<file path="config.mk">
export PLATFORM = ihp-sg13g2
export DESIGN_NAME = char_column_sequencer_flat
export DESIGN_NICKNAME = d
export VERILOG_FILES = /design/src/rtl/char_column_sequencer_pkg.sv /design/src/rtl/char_column_sequencer_if.sv /design/src/rtl/char_column_sequencer_char_buf.sv /design/src/rtl/char_column_sequencer.sv /design/src/flat_wrapper.sv
export SDC_FILE = /design/constraint.sdc
export NUM_CORES = 1
export LEC_CHECK = 0
export ABC_AREA = 1
export BUFFER_PORTS_ARGS = -buffer_cell sg13g2_buf_2
export CAP_MARGIN = 20
export CELL_PAD_IN_SITES_DETAIL_PLACEMENT = 1
export CELL_PAD_IN_SITES_GLOBAL_PLACEMENT = 2
export CORE_UTILIZATION = 35
export CTS_CLUSTER_DIAMETER = 50
export CTS_CLUSTER_SIZE = 7
export DETAILED_ROUTE_END_ITERATION = 6
export PLACE_DENSITY = 0.79
export SLEW_MARGIN = 0
export SYNTH_ARGS = -nofsm -noshare
export SYNTH_HDL_FRONTEND = slang
export SYNTH_SLANG_ARGS = --single-unit
</file>
<file path="constraint.sdc">
create_clock -name pixclk -period 1.26 [get_ports pixclk]
set_input_delay 0.063 -clock pixclk [delete_from_list [all_inputs] [get_ports pixclk]]
set_output_delay 0.063 -clock pixclk [all_outputs]
set_load 0.05 [all_outputs]
</file>
<file path="src/rtl/char_column_sequencer_pkg.sv">
// Shared definitions for the character column sequencer: glyph codes,
// raster geometry defaults and the sequencing FSM state type.
package char_column_sequencer_pkg;

  localparam int CHAR_W = 6;

  localparam logic [CHAR_W-1:0] CH_BLANK = 6'h00;
  localparam logic [CHAR_W-1:0] CH_0     = 6'h1B;
  localparam logic [CHAR_W-1:0] CH_1     = 6'h1C;
  localparam logic [CHAR_W-1:0] CH_2     = 6'h1D;

  localparam int RASTER_H_ACTIVE = 640;
  localparam int RASTER_V_ACTIVE = 480;

  typedef enum logic [2:0] {
    ST_IDLE,
    ST_LOAD,
    ST_WAIT,
    ST_DRAW,
    ST_NEXT
  } seq_state_t;

endpackage

</file>
<file path="src/rtl/char_column_sequencer_if.sv">
// Raster, host-write and renderer-side signals of the column sequencer.
// master = raster/host/renderer side, slave = the sequencer itself.
interface char_column_sequencer_if
  import char_column_sequencer_pkg::*;
#(
  parameter int ADDR_W = 4,
  parameter int LEN_W  = 5
);
  logic [9:0]        CounterX;
  logic [9:0]        CounterY;
  logic              charDone;
  logic              wr_en;
  logic [ADDR_W-1:0] wr_addr;
  logic [CHAR_W-1:0] wr_data;
  logic              len_wr;
  logic [LEN_W-1:0]  len_data;
  logic [CHAR_W-1:0] chr;
  logic              drCh;
  logic              busy;
  logic              seq_err;

  modport master (
    output CounterX, CounterY, charDone, wr_en, wr_addr, wr_data, len_wr, len_data,
    input  chr, drCh, busy, seq_err
  );

  modport slave (
    input  CounterX, CounterY, charDone, wr_en, wr_addr, wr_data, len_wr, len_data,
    output chr, drCh, busy, seq_err
  );
endinterface

</file>
<file path="src/rtl/char_column_sequencer_char_buf.sv">
// Character string store: one write port, one registered read port.
// A read and write to the same address on the same edge returns the old code.
module char_buf
  import char_column_sequencer_pkg::*;
#(
  parameter int DEPTH = 16,
  parameter int AW    = $clog2(DEPTH)
) (
  input  logic              pixclk,
  input  logic              we,
  input  logic [AW-1:0]     waddr,
  input  logic [CHAR_W-1:0] wdata,
  input  logic              re,
  input  logic [AW-1:0]     raddr,
  output logic [CHAR_W-1:0] rdata
);
  logic [CHAR_W-1:0] mem [DEPTH];
  logic [CHAR_W-1:0] rdata_p1;

  always_ff @(posedge pixclk) begin
    if (we) mem[waddr] <= wdata;
    if (re) rdata_p1 <= mem[raddr];
  end

  assign rdata = rdata_p1;
endmodule

</file>
<file path="src/rtl/char_column_sequencer.sv">
// Presents a buffered string as a vertical text column, one glyph per cell,
// strobing drCh at (ORIGIN_X, cellY) and waiting on the renderer's charDone.
module char_column_sequencer
  import char_column_sequencer_pkg::*;
#(
  parameter int MAX_CHARS = 16,
  parameter int ORIGIN_X  = 100,
  parameter int ORIGIN_Y  = 100,
  parameter int CELL_H    = 8,
  parameter int H_ACTIVE  = RASTER_H_ACTIVE,
  parameter int V_ACTIVE  = RASTER_V_ACTIVE
) (
  input logic               pixclk,
  input logic               reset,
  char_column_sequencer_if.slave bus
);
  localparam int AW = $clog2(MAX_CHARS);
  localparam int LW = AW + 1;

  // Keep the column inside the active area even if mis-parameterised.
  localparam int COL_X = (ORIGIN_X < 1) ? 1 :
                         (ORIGIN_X > H_ACTIVE - 8) ? H_ACTIVE - 8 : ORIGIN_X;

  localparam logic [9:0]  TRIG_X = 10'(COL_X - 1);
  localparam logic [9:0]  ORG_Y  = 10'(ORIGIN_Y);
  localparam logic [9:0]  PITCH  = 10'(CELL_H);
  localparam logic [10:0] V_LIM  = 11'(V_ACTIVE);

  function automatic logic [LW-1:0] sat_len(input logic [LW-1:0] d);
    logic [LW-1:0] r;
    r = d;
    if (int'(d) > MAX_CHARS) r = LW'(MAX_CHARS);
    return r;
  endfunction

  seq_state_t        state_q, state_d;
  logic [LW-1:0]     len_q, len_s_q, idx_q;
  logic [9:0]        celly_q;
  logic              drch_q, chr_vld_q, seq_err_q, chardone_p1;
  logic [CHAR_W-1:0] rd_data;

  logic              fs, hit, done_rise, timeout, last_cell, set_err;
  logic [LW-1:0]     idx_inc;
  logic [9:0]        celly_nxt;
  logic [10:0]       cell_end_nxt;

  char_buf #(.DEPTH(MAX_CHARS), .AW(AW)) u_buf (
    .pixclk (pixclk),
    .we     (bus.wr_en),
    .waddr  (bus.wr_addr),
    .wdata  (bus.wr_data),
    .re     (state_q == ST_LOAD),
    .raddr  (idx_q[AW-1:0]),
    .rdata  (rd_data)
  );

  always_comb begin
    fs           = (bus.CounterX == 10'd0) && (bus.CounterY == 10'd0);
    hit          = (bus.CounterY == celly_q) && (bus.CounterX == TRIG_X);
    done_rise    = bus.charDone && !chardone_p1;
    timeout      = (bus.CounterY == celly_q + PITCH);
    idx_inc      = idx_q + LW'(1);
    celly_nxt    = celly_q + PITCH;
    cell_end_nxt = {1'b0, celly_nxt} + 11'd8;
    last_cell    = (idx_inc == len_s_q) || (cell_end_nxt > V_LIM);
    set_err      = (state_q == ST_DRAW) && timeout && !done_rise && !fs;
  end

  always_comb begin
    state_d = state_q;
    case (state_q)
      ST_IDLE: state_d = ST_IDLE;
      ST_LOAD: state_d = ST_WAIT;
      ST_WAIT: if (hit) state_d = ST_DRAW;
      ST_DRAW: if (done_rise || timeout) state_d = ST_NEXT;
      ST_NEXT: state_d = last_cell ? ST_IDLE : ST_LOAD;
      default: state_d = ST_IDLE;
    endcase
    // Frame start always wins: normal start from IDLE, or overrun restart.
    if (fs) state_d = (len_q != '0) ? ST_LOAD : ST_IDLE;
  end

  always_ff @(posedge pixclk) begin
    if (reset) begin
      state_q     <= ST_IDLE;
      len_q       <= '0;
      len_s_q     <= '0;
      idx_q       <= '0;
      drch_q      <= 1'b0;
      chr_vld_q   <= 1'b0;
      seq_err_q   <= 1'b0;
      chardone_p1 <= 1'b0;
    end else begin
      state_q     <= state_d;
      chardone_p1 <= bus.charDone;
      drch_q      <= (state_q == ST_WAIT) && hit && !fs;
      if (bus.len_wr) len_q <= sat_len(bus.len_data);
      if (fs) begin
        len_s_q <= len_q;
        idx_q   <= '0;
      end else if (state_q == ST_NEXT) begin
        idx_q <= idx_inc;
      end
      if (state_q == ST_LOAD) chr_vld_q <= 1'b1;
      if (set_err) seq_err_q <= 1'b1;
    end
  end

  // Cell Y accumulator: seeded at frame start, stepped once per cell.
  always_ff @(posedge pixclk) begin
    if (fs) celly_q <= ORG_Y;
    else if (state_q == ST_NEXT) celly_q <= celly_nxt;
  end

  assign bus.chr     = chr_vld_q ? rd_data : CH_BLANK;
  assign bus.drCh    = drch_q;
  assign bus.busy    = (state_q != ST_IDLE);
  assign bus.seq_err = seq_err_q;
endmodule

</file>
<file path="src/flat_wrapper.sv">
// flat-port wrapper written by rule: the top's interface ports become plain ports
module char_column_sequencer_flat import char_column_sequencer_pkg::*;
#(
  parameter int MAX_CHARS = 16,
  parameter int ORIGIN_X  = 100,
  parameter int ORIGIN_Y  = 100,
  parameter int CELL_H    = 8,
  parameter int H_ACTIVE  = RASTER_H_ACTIVE,
  parameter int V_ACTIVE  = RASTER_V_ACTIVE
)
  (pixclk, reset, bus_CounterX, bus_CounterY, bus_charDone, bus_wr_en, bus_wr_addr, bus_wr_data, bus_len_wr, bus_len_data, bus_chr, bus_drCh, bus_busy, bus_seq_err);
  char_column_sequencer_if bus_i ();
  input logic pixclk;
  input logic reset;
  input wire logic [$bits(bus_i.CounterX)-1:0] bus_CounterX;
  input wire logic [$bits(bus_i.CounterY)-1:0] bus_CounterY;
  input wire logic [$bits(bus_i.charDone)-1:0] bus_charDone;
  input wire logic [$bits(bus_i.wr_en)-1:0] bus_wr_en;
  input wire logic [$bits(bus_i.wr_addr)-1:0] bus_wr_addr;
  input wire logic [$bits(bus_i.wr_data)-1:0] bus_wr_data;
  input wire logic [$bits(bus_i.len_wr)-1:0] bus_len_wr;
  input wire logic [$bits(bus_i.len_data)-1:0] bus_len_data;
  output wire logic [$bits(bus_i.chr)-1:0] bus_chr;
  output wire logic [$bits(bus_i.drCh)-1:0] bus_drCh;
  output wire logic [$bits(bus_i.busy)-1:0] bus_busy;
  output wire logic [$bits(bus_i.seq_err)-1:0] bus_seq_err;
  assign bus_i.CounterX = bus_CounterX;
  assign bus_i.CounterY = bus_CounterY;
  assign bus_i.charDone = bus_charDone;
  assign bus_i.wr_en = bus_wr_en;
  assign bus_i.wr_addr = bus_wr_addr;
  assign bus_i.wr_data = bus_wr_data;
  assign bus_i.len_wr = bus_len_wr;
  assign bus_i.len_data = bus_len_data;
  assign bus_chr = bus_i.chr;
  assign bus_drCh = bus_i.drCh;
  assign bus_busy = bus_i.busy;
  assign bus_seq_err = bus_i.seq_err;
  char_column_sequencer #(.MAX_CHARS(MAX_CHARS), .ORIGIN_X(ORIGIN_X), .ORIGIN_Y(ORIGIN_Y), .CELL_H(CELL_H), .H_ACTIVE(H_ACTIVE), .V_ACTIVE(V_ACTIVE)) u_core (.pixclk(pixclk), .reset(reset), .bus(bus_i));
endmodule
</file>
### Word level (Yosys, flattened, before mapping)

Memories as Yosys holds them, arrays and structs flattened. A register that Yosys moved wholly into a read port is not among the register bits.
Index checks and enable logic that the tools add are counted.
W data, S select, Z words.

* logic and storage cells: 54
* output and inout port bits: 9
* memories kept: 1
* register bits after elaboration: 32
* memory bits (writable): 96

Memories
* u_core.u_buf.mem: depth 16, bits a word 6, read ports 1, clocked after memory_dff 1, write ports 1, RTL line char_column_sequencer_char_buf.sv:17 `logic [CHAR_W-1:0] mem [DEPTH];`

* $add $sub $neg: 3
* equality and inequality tests: 10
* reduce and logical (&&, ||, !) cells: 19
* $lt $le $gt $ge: 2
* muxes and demuxes: 10

Operators by type and width (number)
* $eq A10 B10 Y1: 2
* $logic_not A10 Y1: 2
* $pmux W3 S4: 1
* $add A10 B4 Y11 const B: 1
* $gt A11 B9 Y1 const B: 1
* $add A10 B4 Y10 const B: 1
* $eq A10 B7 Y1 const B: 1
* $mux W3: 3
* $logic_and A1 B1 Y1: 8
* $eq A3 B2 Y1 const B: 2
* $mux W6: 1
* $add A5 B1 Y5 const B: 1
* $eq A5 B5 Y1: 1
* $gt A5 B5 Y1 const B: 1
* $mux W5: 1
* $reduce_bool A5 Y1: 1
* $mux W1: 4
* $eq A3 B1 Y1 const B: 1
* $eq A3 B3 Y1 const B: 1
* $logic_not A1 Y1: 3
* $ne A3 B1 Y1 const B: 1
* $ne A3 B2 Y1 const B: 1
* $reduce_bool A3 Y1: 1
* $logic_or A1 B1 Y1: 2
* other kinds (2): 2

### Depth between registers and ports, before layout

* depth in word-level cells: 7
* depth in mapped cells: 13

### By module

A second synthesis with hierarchy kept.

* cell total of the unflattened synthesis: 877
* area, all modules: 12796.8 um^2

By module, submodules not included
* char_buf: times used 1, area an instance 9445.8 um^2, cells each 618
* char_column_sequencer: times used 1, area an instance 3351.0 um^2, cells each 259

### Least setup slack after synthesis

OpenSTA, ideal clock, no wires.

* kind: flip-flop to flip-flop
* from: register u_core.celly_q[5]
* to: register u_core.state_q[1]
* library setup time: 0.124 ns
* required time: 1.136 ns
* setup slack: 0.195 ns
* arrival: 0.941 ns
* stages on the path, launching flop included: 11
* clock period less this slack: 1.065 ns
* cell sequence: dfrbpq_1 buf_8 nand3_1 nor2b_1 xnor2_1 nor2_1 nand3_1 nand2_2 nand2_2 nor2_2 nor2_1

* longest elaborated chain between the ends: 5
* elaborated cells between the ends (all ways): 8
* classes of those cells: 1 x add/sub; 4 x eq/ne; 3 x reduce/logical

Ends and longest elaborated chain
* start: declaration: RTL line char_column_sequencer.sv:38 `logic [9:0] celly_q;`
* start signal: assignment: RTL line char_column_sequencer.sv:112 `else if (state_q == ST_NEXT) celly_q <= celly_nxt;`
* $add A10 B4 Y10: RTL line char_column_sequencer.sv:61 `timeout = (bus.CounterY == celly_q + PITCH);`
* $eq A10 B10 Y1: RTL line char_column_sequencer.sv:61
* $logic_or A1 B1 Y1: RTL line char_column_sequencer.sv:75 `ST_DRAW: if (done_rise || timeout) state_d = ST_NEXT;`
* $ne A3 B2 Y1 (no line)
* $reduce_and A2 Y1 (no line) *
* end signal: assignment: RTL line char_column_sequencer.sv:94 `state_q <= state_d;`
* end: declaration: RTL line char_column_sequencer.sv:36 `seq_state_t state_q, state_d;`

Every way passes the cells marked *; elsewhere a longest branch is shown, timed or not.
A chain may end at the register's enable or synchronous reset.

### Worst setup path after layout

* from: input port bus_CounterX[3]
* to: register u_core.drch_q (netlist: u_core.bus.drCh)

* longest elaborated chain between the ends: 4
* elaborated cells between the ends (all ways): 7
* classes of those cells: 1 x eq/ne; 6 x reduce/logical

Ends and longest elaborated chain
* start: declaration: RTL line flat_wrapper.sv:15 `input wire logic [$bits(bus_i.CounterX)-1:0] bus_CounterX;`
* $eq A10 B7 Y1 or $logic_not A10 Y1 (tied branches): RTL line char_column_sequencer.sv:59, char_column_sequencer.sv:58
* $logic_and A1 B1 Y1, on equally long branches: RTL line char_column_sequencer.sv:59, char_column_sequencer.sv:58
* $logic_and A1 B1 Y1 or $logic_not A1 Y1 (tied branches): RTL line char_column_sequencer.sv:96 `drch_q <= (state_q == ST_WAIT) && hit && !fs;`
* $logic_and A1 B1 Y1 *: RTL line char_column_sequencer.sv:96
* end signal: assignment: RTL line char_column_sequencer.sv:96
* end: declaration: RTL line char_column_sequencer.sv:39 `logic drch_q, chr_vld_q, seq_err_q, chardone_p1;`

Marked as above.

==> metrics.md <==
| Metric | Value |
|---|---|
| Placed instance count | 1040 |
| Aggregate global-route resource usage | 7.75% |
| CTS Sinks | 131 |
| Time the final worst path needs with I/O delays and setup | 1.21 ns |
| Netlist Area Pre-Place | 12200 µm² |
| Port Buffers | 48 |
| Routed wire length | 27.6 mm |
| Basic-gate share of the synthesized area counting and, or, nand and nor cells | 27.1% |
| Arrival time worst endpoint | 1.44 ns |
| Complex-gate fraction of the synthesized area | 12.4% |
| Max clock buf depth | 3 |
| Chain of cells forming the critical path | dlygate4sd3_1 > buf_2 > nor2_1 > dlygate4sd3_1 > inv_1 > nor4_1 > nand4_1 > nor3_1 |
| H-tree levels | 5 |
| TritonCTS clock tree | done |
| Portion of the clock cycle consumed by the worst path in the final layout | 95.8% |
| Area Growth Syn to Fin | 31.6% |
| Setup violation total in the final timing report | 0 |
| CTS root buffer | sg13g2_buf_8 |
| Number of clock buffers inserted by TritonCTS | 49 |
| Count of distinct cell types in the synthesized netlist | 31 |
| Main combinational cell family by area after synthesis | simple AND/OR/NAND/NOR gates |
| Count of final max-slew check failures | 0 |
| Hold crit path type | primary input to register |
| N_taps | 0 |
| Worst r2r src | u_core.celly_q[3] |
| Die area | 49000 µm² |
| Peak supply drop | 29.3 mV |
| Antenna diode count | 0 |
| Commonest cells after routing, fill and taps aside | sg13g2_nand2_1, sg13g2_tiehi, sg13g2_dfrbpq_1 |
| Number of nets still failing antenna checks after routing | 0 |
| Antenna violations before repair | 0 |
| Fraction of synthesized cell area in xor and xnor cells | 1.55% |
| Violation count after the first detailed-route iteration | 192 |
| Number of endpoints with negative hold slack in the final report | 0 |
| Multiplexer share of the synthesized area | 0% |
| Worst clock skew | 0.00509 ns |
| Total grt overflow | 0 |
| Synth warnings | 1 |
| Class of the most critical setup path | primary input to register |
| Vias per cell | 5.41 |
| Buf/Inv on CP | 4 |
| # IOs | 49 |
| HPWL after DPL | 21.1 mm |
| Violated checks | fanout limit |
| TritonRoute pass-1 iters | 4 |
| Stage delay of the slowest cell on the critical path | 0.41 ns |
| Height of the chip | 221 µm |
| Worst Tran Pin Value | 0.295 ns |
| Wirelength per Cell | 24.6 µm |
| Clock Latency Late Sink | 0.37 ns |
| Area of all placed cells without fillers | 16000 µm² |
| Post-place instance area | 14000 µm² |
| Crit path launch type | primary input |
| Clk pin slew, worst setup/hold paths | 0.02 ns |
| Area of combinational cells with multiple inputs | 5000 µm² |
| Data required time at the worst endpoint | 1.49 ns |
| Via count of the first global-routing pass | 6661 |
| Horizontal die dimension | 221 µm |
| Core region area | 33700 µm² |
| Effective utilization at floorplan | 36.1% |
| Placement Rows | 48 |
| Avg Synthesized Cell Area | 14.9 µm² |
| Sequential cell area | 6420 µm² |
| Share of layout cells above drive strength 1 | 14.1% |
| Number of cells in the finished layout apart from fillers | 1122 |
| # fillers | 2382 |
| Cell class contributing the biggest share of worst-path delay | buffers and inverters |
| Top fanout value on the critical path | 3 |
| Count of max-cap constraint violations | 0 |
| Global placement routability congestion | 0.466 |
| Kind of capture point of the worst setup path | register |
| Outcome | finished, violations left |
| Power density relative to cell area | 892 nW/µm² |
| Maximum frequency from static timing analysis | 829 MHz |
| Crit path from | bus_CounterX[3] |
| Leakage power figure | 1100 nW |
| Share of the yosys chip area belonging to registers | 52.8% |
| Commonest non-fill, non-tap cell in the layout | sg13g2_nand2_1 |
| Wire length of the first global-routing pass | 43.2 mm |
| Nets | 1161 |
| Number of max-fanout violations in the final report | 1 |
| Critical path's slowest cell | sg13g2_dlygate4sd3_1 |
| Remaining DRCs | 0 |
| Cell type with the highest occurrence count on the critical path | sg13g2_dlygate4sd3_1 |
| Largest net degree at the start of global routing | 17 |
| Hold Startpoint | bus_CounterX[4] |
| DR vias | 6065 |
| Post-synthesis register bit count | 131 |
| Hold slack final | 0.0135 ns |
| Worst-case headroom to the max-slew limit | 88.2% |
| Synth Instances | 818 |
synthesized netlist by cell type, drive strengths merged:
master | count | area [µm²]
or4 | 1 | 14.5
nand4 | 2 | 21.8
buf | 49 | 430
a22oi | 10 | 108
nand3 | 76 | 689
and3 | 2 | 25.4
inv | 57 | 319
or2 | 1 | 9.07
o21ai | 87 | 789
a221oi | 1 | 14.5
dfrbpq | 131 | 6420
nor3 | 15 | 151
xor2 | 2 | 29.0
a21o | 3 | 38.1
and2 | 3 | 27.2
nor2b | 5 | 45.4
nand2b | 49 | 445
nor2 | 74 | 559
tiehi | 1 | 7.26
nand2 | 175 | 1280
a21oi | 61 | 553
nor4 | 2 | 21.8
xnor2 | 11 | 160
worst register-to-register path: stages, from the launching register on:
cell	delay, ns
sg13g2_dfrbpq_2	0.20
sg13g2_buf_2	0.09
sg13g2_xnor2_1	0.12
sg13g2_buf_1	0.09
sg13g2_nor2_1	0.07
sg13g2_nand2_1	0.07
sg13g2_nor3_2	0.07
sg13g2_nand3_1	0.13
sg13g2_nand2_2	0.06
sg13g2_nand2_2	0.09
sg13g2_nor2_2	0.06
sg13g2_nor2_1	0.03
path summary, 6_finish.rpt:
path | slack (ns) | endpoint | depth (start not counted)
hold reg to reg | 0.29 | u_core.u_buf.mem[13][0] | 2
setup / recovery | 0.05 | u_core.bus.drCh | 8
setup reg to reg | 0.07 | u_core.state_q[1] | 11
hold / removal | 0.01 | u_core.bus.drCh | 6
state kept, by name, summed over array words and instances (netlist names):
register and cells:
u_core.state_q 3, u_core.len_s_q 5, u_core.bus.seq_err 1, u_core.u_buf.rdata 6, u_core.u_buf.mem 96, u_core.idx_q 5
u_core.chr_vld_q 1, u_core.bus.drCh 1, u_core.chardone_p1 1, u_core.celly_q 7, u_core.len_q 5
power by group:
part | switching (mW) | total [mW] | internal [mW]
Clock | 1.55 | 5.32 | 3.76
Sequential | 0.361 | 7.10 | 6.74
Combinational | 1.05 | 1.86 | 0.810
Total | 2.96 | 14.3 | 11.3
cell type report:
class | count | share of cell area [%]
clock buffer | 49 | 9.40
clock inverter | 3 | 0.102
inverter | 57 | 2.02
multi-input combinational | 580 | 31.3
sequential | 131 | 40.1
tie | 131 | 5.94
timing repair buffer | 171 | 11.1
layer usage:
layer	part of all wire [%]	vias up	routed length, µm	GRT usage [%]
Metal4	0.58	0	161	0.0180
Metal1	-	3258	-	-
Metal2	54	2771	14900	18.6
Metal3	45	36	12500	12.9
Metal5	0	-	0	0
timing repair:
item                                    in CTS  in global routing
setup buffers                                0                  9
pin swaps                                    0                  8
endpoints found under the setup margin       1                 10
gates resized for setup                      1                 16
hold buffers                                21                  0
endpoints found under the hold margin       23                  0
logic make-up after synthesis:
| kind of cell | after synthesis |
|---|---|
| AOI/OAI and AO/OA | 162 |
| xor gates and xnor gates | 13 |
| buffers and inverters | 106 |
| DFF | 131 |
| other | 1 |
| and+or+nand+nor | 405 |
stage by stage:
| stage | setup TNS, ns | setup slack [ns] | power [mW] | util (%) |
|---|---|---|---|---|
| after detailed placement | 0 | 0.0134 | 8.89 | 41.5 |
| after CTS | 0 | 0.0124 | 14.3 | 47.1 |
| after global placement | 0 | 0.0313 | 8.85 | 41.5 |
| final | 0 | 0.0533 | 14.3 | 47.5 |
| after global routing | -0.0220 | -0.0111 | 14.9 | 47.5 |
| after floorplan | 0 | 0.195 | 8.33 | - |
Note: power is estimated with default switching activity, not from simulation.
